$ cat src/rtl/alu_issue_queue.sv
// alu_issue_queue: command FIFO in front of the combinational 4-bit ALU.
// Head entry drives the ALU; its result is captured into a handshaked register.
module alu_issue_queue #(
    parameter int DEPTH = 4
) (
    input  logic       clk,
    input  logic       rst,
    input  logic       in_valid,
    output logic       in_ready,
    input  logic [3:0] in_a,
    input  logic [3:0] in_b,
    input  logic [2:0] in_sel,
    output logic [3:0] alu_a,
    output logic [3:0] alu_b,
    output logic [2:0] alu_sel,
    input  logic [4:0] alu_out,
    output logic       res_valid,
    input  logic       res_ready,
    output logic [4:0] res_data,
    output logic       res_err,
    output logic [7:0] res_count
);

    localparam int AW = $clog2(DEPTH);

    typedef struct packed {
        logic [3:0] a;
        logic [3:0] b;
        logic [2:0] sel;
    } cmd_t;

    cmd_t          mem [DEPTH];
    logic [AW-1:0] wr_ptr;
    logic [AW-1:0] rd_ptr;
    logic [AW:0]   count;

    logic empty;
    logic full;
    logic push;
    logic fire;
    logic take;
    cmd_t head;

    assign empty = (count == '0);
    assign full  = (count == (AW+1)'(DEPTH));
    assign push  = in_valid && !full;
    assign fire  = !empty && (!res_valid || res_ready);
    assign take  = res_valid && res_ready;
    assign head  = mem[rd_ptr];

    assign in_ready = !full;
    assign alu_a    = empty ? 4'd0 : head.a;
    assign alu_b    = empty ? 4'd0 : head.b;
    assign alu_sel  = empty ? 3'd0 : head.sel;

    // Storage write; contents past the pointers are never observed.
    always_ff @(posedge clk) begin
        if (push) begin
            mem[wr_ptr] <= '{a: in_a, b: in_b, sel: in_sel};
        end
    end

    // Pointer and occupancy bookkeeping; pointers wrap naturally.
    always_ff @(posedge clk) begin
        if (rst) begin
            wr_ptr <= '0;
            rd_ptr <= '0;
            count  <= '0;
        end else begin
            if (push) begin
                wr_ptr <= wr_ptr + AW'(1);
            end
            if (fire) begin
                rd_ptr <= rd_ptr + AW'(1);
            end
            unique case ({push, fire})
                2'b10:   count <= count + (AW+1)'(1);
                2'b01:   count <= count - (AW+1)'(1);
                default: count <= count;
            endcase
        end
    end

    // Result register: capture on issue, drop valid on a bare handshake.
    always_ff @(posedge clk) begin
        if (rst) begin
            res_valid <= 1'b0;
            res_data  <= 5'd0;
            res_err   <= 1'b0;
        end else if (fire) begin
            res_valid <= 1'b1;
            res_data  <= alu_out;
            res_err   <= head.sel[2] && head.sel[1];
        end else if (take) begin
            res_valid <= 1'b0;
        end
    end

    // Consumed-result counter, wraps modulo 256.
    always_ff @(posedge clk) begin
        if (rst) begin
            res_count <= 8'd0;
        end else if (take) begin
            res_count <= res_count + 8'd1;
        end
    end

endmodule
$ cat config.mk
export PLATFORM = asap7
export DESIGN_NAME = alu_issue_queue
export DESIGN_NICKNAME = d
export VERILOG_FILES = /design/src/rtl/alu_issue_queue.sv
export SDC_FILE = /design/constraint.sdc
export NUM_CORES = 1
export LEC_CHECK = 0
export BUFFER_PORTS_ARGS = -buffer_cell BUFx2_ASAP7_75t_R
export CELL_PAD_IN_SITES_DETAIL_PLACEMENT = 0
export CELL_PAD_IN_SITES_GLOBAL_PLACEMENT = 1
export CORE_ASPECT_RATIO = 0.7
export CORE_MARGIN = 1
export CORE_UTILIZATION = 46
export CORNER = WC
export DETAILED_ROUTE_END_ITERATION = 6
export GPL_TIMING_DRIVEN = 1
export HOLD_SLACK_MARGIN = 2.0
export PLACE_DENSITY_LB_ADDON = 0.1
export SYNTH_ARGS = -nofsm -noshare
export SYNTH_HDL_FRONTEND = slang
export SYNTH_SLANG_ARGS = --single-unit
$ cat constraint.sdc
# times in ps, capacitances in fF
create_clock -name clk -period 390 [get_ports clk]
set_clock_uncertainty 20 [all_clocks]
set_input_delay 19.5 -clock clk [delete_from_list [all_inputs] [get_ports clk]]
set_output_delay 19.5 -clock clk [all_outputs]
set_load 1 [all_outputs]
==> flow_summary.yaml, run 1 <==
worst_setup_path:
  worst_ep_required_time_ps: 351
  max_stage_delay_ps: 92
  critical_path_arrival_ps: 395
  path_max_fanout: 13
  endpoint_kind: "output port"
  critPathSlowestCell: "DFFHQNx2"
  crit_type: "flip-flop to output port"
  reg2reg_setup_slack_ps: 13
  worstSetupStartpointType: "flip-flop"
  timing.rr.start: "count[0]"
  worstPathCellList: "BUFx6f > BUFx12f > NAND2x1 > OA211x2 > OA21x2 > BUFx2"
  reg2regPathDepth: 6
clocking:
  clock_latency_ps: 90
  numClockSinks: 68
  cts_root_buffer: "BUFx4"
  worst_setup_hold_path_clk_slew_ps: 31
  clock_path_buffers: 2
  cts_tree: "built"
  cts_inserted_buffers: 9
  cts-htree-levels: 3
flow_run:
  max_cap_violations: 0
die:
  die_h_um: 10.63
  start_util: 0.4772
  placeableCoreArea_sq_um: 102.6
  io_pins: 47
  die_area_sq_um: 152.3
  die_w_um: 14.33
  rows: 31
route:
  wirelength_mm: 1.083
  residual_antenna_violating_net_count_after_detailed_routing: 0
  detail_route.iter0.violations: 80
  drt-pass1-iter-count: 3
  drt_drc_violations_left: 0
  viasPerCell: 6.703
  dr_total_vias: 3740
  wl_per_cell_um: 1.941
timing:
  worstMarginPinSlew_ps: 109.1
  worst_hold_slack_ps: 4.736
  slew_headroom: 0.6591
  hold_viol: 0
  setup_violating_endpoint_count_in_the_final_report: 11
  setup_slack_ps: -44.04
  finalMaxSlewViolations: 0
  grt_setup_unrepaired: "true"
  achievable-frequency_ghz: 2.304
  final.period_utilization: 1.113
  min_period_ps: 434.0
placement:
  place.detailed.hpwl_um: 723.2
  dp_slack_ps: 12.61
  port-buffer-count: 46
  gp_congestion: 0.5455
finish:
  finish.utilization: 0.5707
  area.sequential_sq_um: 19.86
  total_number_of_nets_in_the_final_design: 512
  num_antenna_cells: 0
  n_fill_cell: 619
  syn_to_final_growth_pct: 19.59
  multi_input_area_sq_um: 22.56
  drive_gt1_frac: 0.4899
global_routing:
  grt_pass1_vias: 3335
  grt_max_degree: 36
  grt-ovfl-total: 0
  groute.usage.overall: 0.08832
  wire_length_of_the_first_global_routing_pass_mm: 1.674
run_status:
  outcome: "finished, violations left"
  violated_checks: "setup timing"
hold_path:
  hold-path-cell-count: 4
  hp-class: "input port to flip-flop"
  worst_hold_startpoint: "in_sel[1]"
  hold_end: "mem[3][1]"
synth:
  synth_seq_cells: 68
  synth.cell_area_sq_um: 48.96
  syn_area_per_cell_sq_um: 0.1230
  yosysWarnings: 1
  syn-instance-count: 398
  synth.lib_cells_used.distinct: 29
  synthesis.nets: 418
  ys_seq_area_frac: 0.4050
power_and_ir_drop:
  max-vdd-ir-drop_mv: 2.249
  p_per_area_mw_per_mm2: 8755
  leak_pwr_nw: 763.3
==> state kept, by name, indices dropped and copies added (netlist names), named ones only <==
signal	count
count	3
res_valid	1
res_err	1
res_count	8
res_data	5
mem	44
rd_ptr	2
wr_ptr	2
==> cell families after synthesis <==
| family | Yosys count | synth area share |
|---|---|---|
| AOI/OAI and AO/OA | 106 | 0.2242 |
| xor gates and xnor gates | 6 | 0.01965 |
| buffers and inverters | 105 | 0.1355 |
| DFF | 68 | 0.4050 |
| and+or+nand+nor | 113 | 0.2156 |
==> worst max-delay path by stage <==
stage | endpoint | slack [ps] | depth (start not counted)
floorplan | mem[1][10] | 51 | 6
detailed placement | mem[2][1] | 13 | 4
finish | alu_a[0] | -44 | 6
CTS | alu_a[0] | -53 | 6
global placement | alu_a[0] | 14 | 5
global route | alu_sel[2] | -60 | 6
==> synth_stat cells <==
cell,instances,share of area
AND2x2,9,0.016
AND2x4,1,0.0030
AND3x1,41,0.073
AND4x1,3,0.0063
AND5x1,2,0.0048
AO21x1,24,0.043
AO21x2,25,0.052
AO32x1,1,0.0024
AOI21x1,4,0.0095
BUFx12f,1,0.0054
BUFx2,18,0.027
BUFx3,10,0.018
BUFx4f,1,0.0024
BUFx6f,7,0.021
DFFHQNx1,68,0.41
INVx1,63,0.056
INVx2,5,0.0060
NAND2x1,26,0.046
NAND2x2,2,0.0060
NAND3x2,1,0.0060
NOR2x1,6,0.011
OA211x2,28,0.067
OA21x2,22,0.046
OAI21x1,2,0.0048
OR2x2,5,0.0089
OR3x1,5,0.0089
OR4x1,11,0.023
OR5x1,1,0.0024
XNOR2x2,6,0.020
==> critical path, delay by kind of cell, from the launching register on <==
| kind | cells | cell delay [ps] |
|---|---|---|
| buffers and inverters | 3 | 101 |
| AOI/OAI and AO/OA | 2 | 92 |
| DFF | 1 | 92 |
| and+or+nand+nor | 1 | 15 |
==> per-stage QoR <==
stage	instance area (sq um)	total power [W]	TNS [ps]	std cells
floorplan	48.96	0.0003725	0	398
global placement	52.60	0.0003924	0	491
detailed placement	52.60	0.0003928	0	491
CTS	57.69	0.0005104	-500.2	550
global route	58.55	0.0005285	-613.5	558
finish	58.55	0.0005126	-462.4	558
==> layout make-up <==
class                           count  area share
Clock buffer                       15     0.02913
Inverter                           68     0.05229
Tap cell                           62     0.03088
Multi-Input combinational cell    225      0.3852
Timing Repair Buffer              120      0.1633
Sequential cell                    68      0.3391
==> report_power, final <==
group | internal (W) | leakage [nW] | switching (W)
combinational | 0.0000850 | 538 | 0.0000648
clock | 0.0000602 | 29.0 | 0.0000538
sequential | 0.000230 | 196 | 0.0000179
total | 0.000375 | 763 | 0.000136
==> cells in the final DEF (no fill, tap or decap), types with 5 or more instances in the layout <==
| cell type | synthesis | final |
|---|---|---|
| OR2x2 | 5 | 5 |
| BUFx4 | 0 | 9 |
| XNOR2x2 | 6 | 6 |
| AND2x2 | 9 | 9 |
| OA211x2 | 28 | 28 |
| AO21x1 | 24 | 24 |
| AO21x2 | 25 | 25 |
| NOR2x1 | 6 | 6 |
| OA21x2 | 22 | 22 |
| OR4x1 | 11 | 11 |
| AND3x1 | 41 | 41 |
| BUFx6f | 7 | 6 |
| DFFHQNx1 | 68 | 66 |
| INVx2 | 5 | 6 |
| BUFx2 | 18 | 108 |
| INVx1 | 63 | 62 |
| OR3x1 | 5 | 5 |
| NAND2x1 | 26 | 25 |
==> layer usage <==
layer / vias up / track usage / share of wire / wire length [um]
M1: 1498 / - / - / -
M2: 1989 / 0.2306 / 0.47 / 504
M3: 220 / 0.1487 / 0.41 / 440
M4: 33 / 0.03160 / 0.10 / 112
M5: 0 / 0.02099 / 0.024 / 26
M6: 0 / 0 / 0 / 0
M7: - / 0 / 0 / 0
==> repair_timing <==
action	4_1_cts	5_1_grt
pin swaps	1	0
hold endpoints to repair	61	4
setup buffers	6	3
hold buffers	38	4
endpoints found under the setup margin	11	23
gates cloned	0	1
resized for setup	5	7
(Power assumes the default switching activity.)
==> inputs of run 2 (changes only) <==
--- a/config.mk
+++ b/config.mk
@@ -19,3 +19,4 @@
 export SYNTH_ARGS = -nofsm -noshare
 export SYNTH_HDL_FRONTEND = slang
 export SYNTH_SLANG_ARGS = --single-unit
+export TNS_END_PERCENT = 20
==> flow_summary.yaml, run 2 (synthesis results as in run 1) <==
route:
  wirelength_mm: 1.079
  detail_route.iter0.violations: 61
  drt_drc_violations_left: 0
  viasPerCell: 6.666
  drt-pass1-iter-count: 3
  wl_per_cell_um: 1.937
  residual_antenna_violating_net_count_after_detailed_routing: 0
  dr_total_vias: 3713
finish:
  finish.utilization: 0.5707
  mostFrequentLayoutCells: "106 x BUFx2, 66 x DFFHQNx1, 62 x INVx1"
  syn_to_final_growth_pct: 19.59
  n_fill_cell: 620
  layout.cells.most_common: "BUFx2"
  largest_register_ffs: 44
  drive_gt1_frac: 0.4909
  total_number_of_nets_in_the_final_design: 511
  reg.largest.list: "mem x44, res_count x8, res_data x5"
  num_antenna_cells: 0
  top_register: "mem"
timing:
  setup_slack_ps: -44.24
  hold_viol: 0
  min_period_ps: 434.2
  worstMarginPinSlew_ps: 109.1
  setup_violating_endpoint_count_in_the_final_report: 11
  worst_hold_slack_ps: 4.835
  grt_setup_unrepaired: "true"
  final.period_utilization: 1.113
  slew_headroom: 0.6591
  finalMaxSlewViolations: 0
  achievable-frequency_ghz: 2.303
run_status:
  violated_checks: "setup timing"
  outcome: "finished, violations left"
worst_setup_path:
  worst_ep_required_time_ps: 351
  worstSetupStartpointType: "flip-flop"
  endpoint_kind: "output port"
  critical_path_arrival_ps: 395
  crit_type: "flip-flop to output port"
  path_max_fanout: 13
die:
  die_area_sq_um: 152.3
  die_h_um: 10.63
  start_util: 0.4772
  placeableCoreArea_sq_um: 102.6
  die_w_um: 14.33
  rows: 31
  io_pins: 47
power_and_ir_drop:
  leak_pwr_nw: 764.1
  max-vdd-ir-drop_mv: 2.252
  p_per_area_mw_per_mm2: 8759
global_routing:
  grt-ovfl-total: 0
  grt_max_degree: 36
  groute.usage.overall: 0.08827
  grt_pass1_vias: 3329
  wire_length_of_the_first_global_routing_pass_mm: 1.673
clocking:
  cts_tree: "built"
  worst_setup_hold_path_clk_slew_ps: 31
  cts-htree-levels: 3
  numClockSinks: 68
  clock_latency_ps: 89
  clock_path_buffers: 2
  cts_inserted_buffers: 9
  cts_root_buffer: "BUFx4"
placement:
  gp_congestion: 0.5455
  port-buffer-count: 46
  dp_slack_ps: 12.61
  place.detailed.hpwl_um: 723.2
flow_run:
  max_cap_violations: 0
hold_path:
  hp-class: "input port to flip-flop"
## run 2: report_power, final
| part | internal, W | switching (W) |
|---|---|---|
| sequential | 0.000230 | 0.0000181 |
| clock | 0.0000602 | 0.0000537 |
| combinational | 0.0000851 | 0.0000648 |
## run 2: stage by stage
step,power (W),cell area [sq um],TNS [ps],cells
after floorplan,0.0003725,48.96,0,398
after global placement,0.0003924,52.60,0,491
after detailed placement,0.0003928,52.60,0,491
after CTS,0.0005103,57.62,-512.0,549
after global routing,0.0005289,58.55,-628.4,557
final,0.0005129,58.55,-458.9,557
## run 2: cell type report
class                           count  area [sq um]  area share
Clock buffer                       15         1.706     0.02913
Tap cell                           62         1.808     0.03088
Timing Repair Buffer              119         9.506      0.1624
Inverter                           68         3.062     0.05229
Sequential cell                    68         19.86      0.3391
Multi-Input combinational cell    225         22.61      0.3862
## run 2: worst paths after layout
kind / start / endpoint / slack (ps) / depth (start not counted)
worst max-delay path: flip-flop / alu_a[0] / -44 / 6
worst min-delay path: in_sel[1] / mem[3][1] / 5 / 4
worst max register to register: count[0] / flip-flop / 13 / 6
worst min register to register: res_count[5] / res_count[5] / 71 / 1
## run 2: timing repair
item | CTS | global route
pin swaps | 1 | 0
hold endpoints to repair | 61 | 4
setup buffers | 5 | 3
endpoints found under the setup margin | 11 | 23
resized for setup | 5 | 9
hold buffers | 38 | 4
cloned | 0 | 1
## run 2: layer usage
metal | track usage | wire length [um] | share of wire
M7 | 0 | 0 | 0
M6 | 0 | 0 | 0
M5 | 0.02099 | 26 | 0.024
M4 | 0.03160 | 107 | 0.099
M3 | 0.1487 | 439 | 0.41
M2 | 0.2303 | 506 | 0.47
## run 2: worst max-delay path: stages (launching register included)
cell	delay (ps)
DFFHQNx2	91
BUFx6f	39
BUFx12f	32
NAND2x1	16
OA211x2	53
OA21x2	39
BUFx2	31
==> inputs of run 3 (changes only) <==
--- a/config.mk
+++ b/config.mk
@@ -14,7 +14,8 @@
 export CORNER = WC
 export DETAILED_ROUTE_END_ITERATION = 6
 export GPL_TIMING_DRIVEN = 1
-export HOLD_SLACK_MARGIN = 2.0
+export HOLD_SLACK_MARGIN = 6.0
+export MAX_ROUTING_LAYER = M5
 export PLACE_DENSITY_LB_ADDON = 0.1
 export SYNTH_ARGS = -nofsm -noshare
 export SYNTH_HDL_FRONTEND = slang
==> flow_summary.yaml, run 3 (synthesis results as in run 1) <==
global_routing:
  groute.usage.overall: 0.1187
  grt_pass1_vias: 3420
  wire_length_of_the_first_global_routing_pass_mm: 1.728
  grt_max_degree: 36
  grt-ovfl-total: 0
finish:
  layout.cells.most_common: "BUFx2"
  drive_gt1_frac: 0.5059
  mostFrequentLayoutCells: "114 x BUFx2, 65 x DFFHQNx1, 62 x INVx1"
  fin_cells: 572
  num_antenna_cells: 0
  final_area_sq_um: 60.36
  total_number_of_nets_in_the_final_design: 525
  syn_to_final_growth_pct: 23.29
  top_register: "mem"
  largest_register_ffs: 44
  reg.largest.list: "mem x44, res_count x8, res_data x5"
placement:
  dp_slack_ps: 7.527
  place.detailed.hpwl_um: 738
  port-buffer-count: 46
  gp_congestion: 0.5717
  placed_cells: 491
  dpl_cell_area_sq_um: 52.60
timing:
  setup_violating_endpoint_count_in_the_final_report: 11
  worstMarginPinSlew_ps: 106.4
  achievable-frequency_ghz: 2.316
  final.period_utilization: 1.107
  grt_setup_unrepaired: "true"
  slew_headroom: 0.6675
  setup_tns_ps: -428.1
  setup_slack_ps: -41.83
  min_period_ps: 431.8
  finalMaxSlewViolations: 0
  hold_viol: 0
die:
  die_h_um: 10.63
  start_util: 0.4772
  rows: 31
  die_area_sq_um: 152.3
  io_pins: 47
  die_w_um: 14.33
  placeableCoreArea_sq_um: 102.6
worst_setup_path:
  path_max_fanout: 7
  reg2reg_setup_slack_ps: 15
  crit_end: "alu_sel[2]"
  crit_type: "flip-flop to output port"
  regToRegEndpoint: "mem[1][4]"
  timing.rr.start: "count[1]"
  endpoint_kind: "output port"
  critical_path_arrival_ps: 392
  worstSetupStartpointType: "flip-flop"
  worst_ep_required_time_ps: 351
  reg2regPathDepth: 4
route:
  wirelength_mm: 1.105
  dr_total_vias: 3807
  drt-pass1-iter-count: 4
  detail_route.iter0.violations: 34
  residual_antenna_violating_net_count_after_detailed_routing: 0
  viasPerCell: 6.656
  drt_drc_violations_left: 0
  wl_per_cell_um: 1.932
clocking:
  cts_root_buffer: "BUFx4"
  worst_setup_hold_path_clk_slew_ps: 34
  cts_tree: "built"
  numClockSinks: 68
  cts-htree-levels: 3
  cts_inserted_buffers: 9
  clock_latency_ps: 91
  clock_path_buffers: 2
run_status:
  violated_checks: "setup timing"
  outcome: "finished, violations left"
power_and_ir_drop:
  max-vdd-ir-drop_mv: 2.476
  p_per_area_mw_per_mm2: 8937
  leak_pwr_nw: 803.3
hold_path:
  hp-class: "input port to flip-flop"
flow_run:
  max_cap_violations: 0
==> run 3: what timing repair did <==
action | CTS | global route
hold endpoints to repair | 61 | 1
endpoints found under the setup margin | 11 | 22
hold buffers | 53 | 1
gates resized for setup | 15 | 6
cloned | 1 | 0
setup buffers | 8 | 2
pin swaps | 3 | 0
==> run 3: critical path: stages (launching register included) <==
cell and delay [ps]:
DFFHQNx2 104, BUFx6f 42, BUFx6f 30, AO21x1 32, AO21x1 35, AND2x2 31, BUFx3 26
==> run 3: how the worst min path moves through the flow <==
stage | to | cells past startpoint | slack [ps] | start
2_1_floorplan | res_valid | 2 | 28 | res_ready
3_3_place_gp | res_data[0] | 2 | 56 | alu_out[0]
5_1_grt | wr_ptr[1] | 5 | 11 | rst
3_5_place_dp | res_data[2] | 2 | 56 | alu_out[2]
6_report | wr_ptr[1] | 5 | 9 | rst
4_1_cts | res_data[4] | 4 | 6 | alu_out[4]
==> run 3: layer usage <==
metal | wire length (um) | vias up | track usage
M5 | 27 | 0 | 0.02295
M4 | 99 | 35 | 0.02671
M3 | 456 | 194 | 0.1561
M6 | 0 | 0 | -
M7 | 0 | - | -
M1 | - | 1525 | -
M2 | 521 | 2053 | 0.2399
==> run 3: through the flow <==
stage	total power, W	utilization	hold slack [ps]
2_1_floorplan	0.0003725	-	27.84
3_3_place_gp	0.0003924	0.5127	55.65
3_5_place_dp	0.0003931	0.5127	56.03
4_1_cts	0.0005378	0.5839	6.499
5_1_grt	0.0005553	0.5883	10.58
6_report	0.0005395	0.5883	8.994
==> run 3: report_power, final <==
part | internal [W] | switching (W)
sequential | 0.000230 | 0.0000180
combinational | 0.0000884 | 0.0000659
clock | 0.0000792 | 0.0000572
==> run 3: cell type report <==
type	instances	area, sq um
fillers	591	42.24
multi-input cells	225	22.56
flip-flops and latches	68	19.87
repair buffers	133	10.92
inverters	68	3.062
clock buffers	15	2.070
well taps	62	1.808
clock inverters	1	0.07290
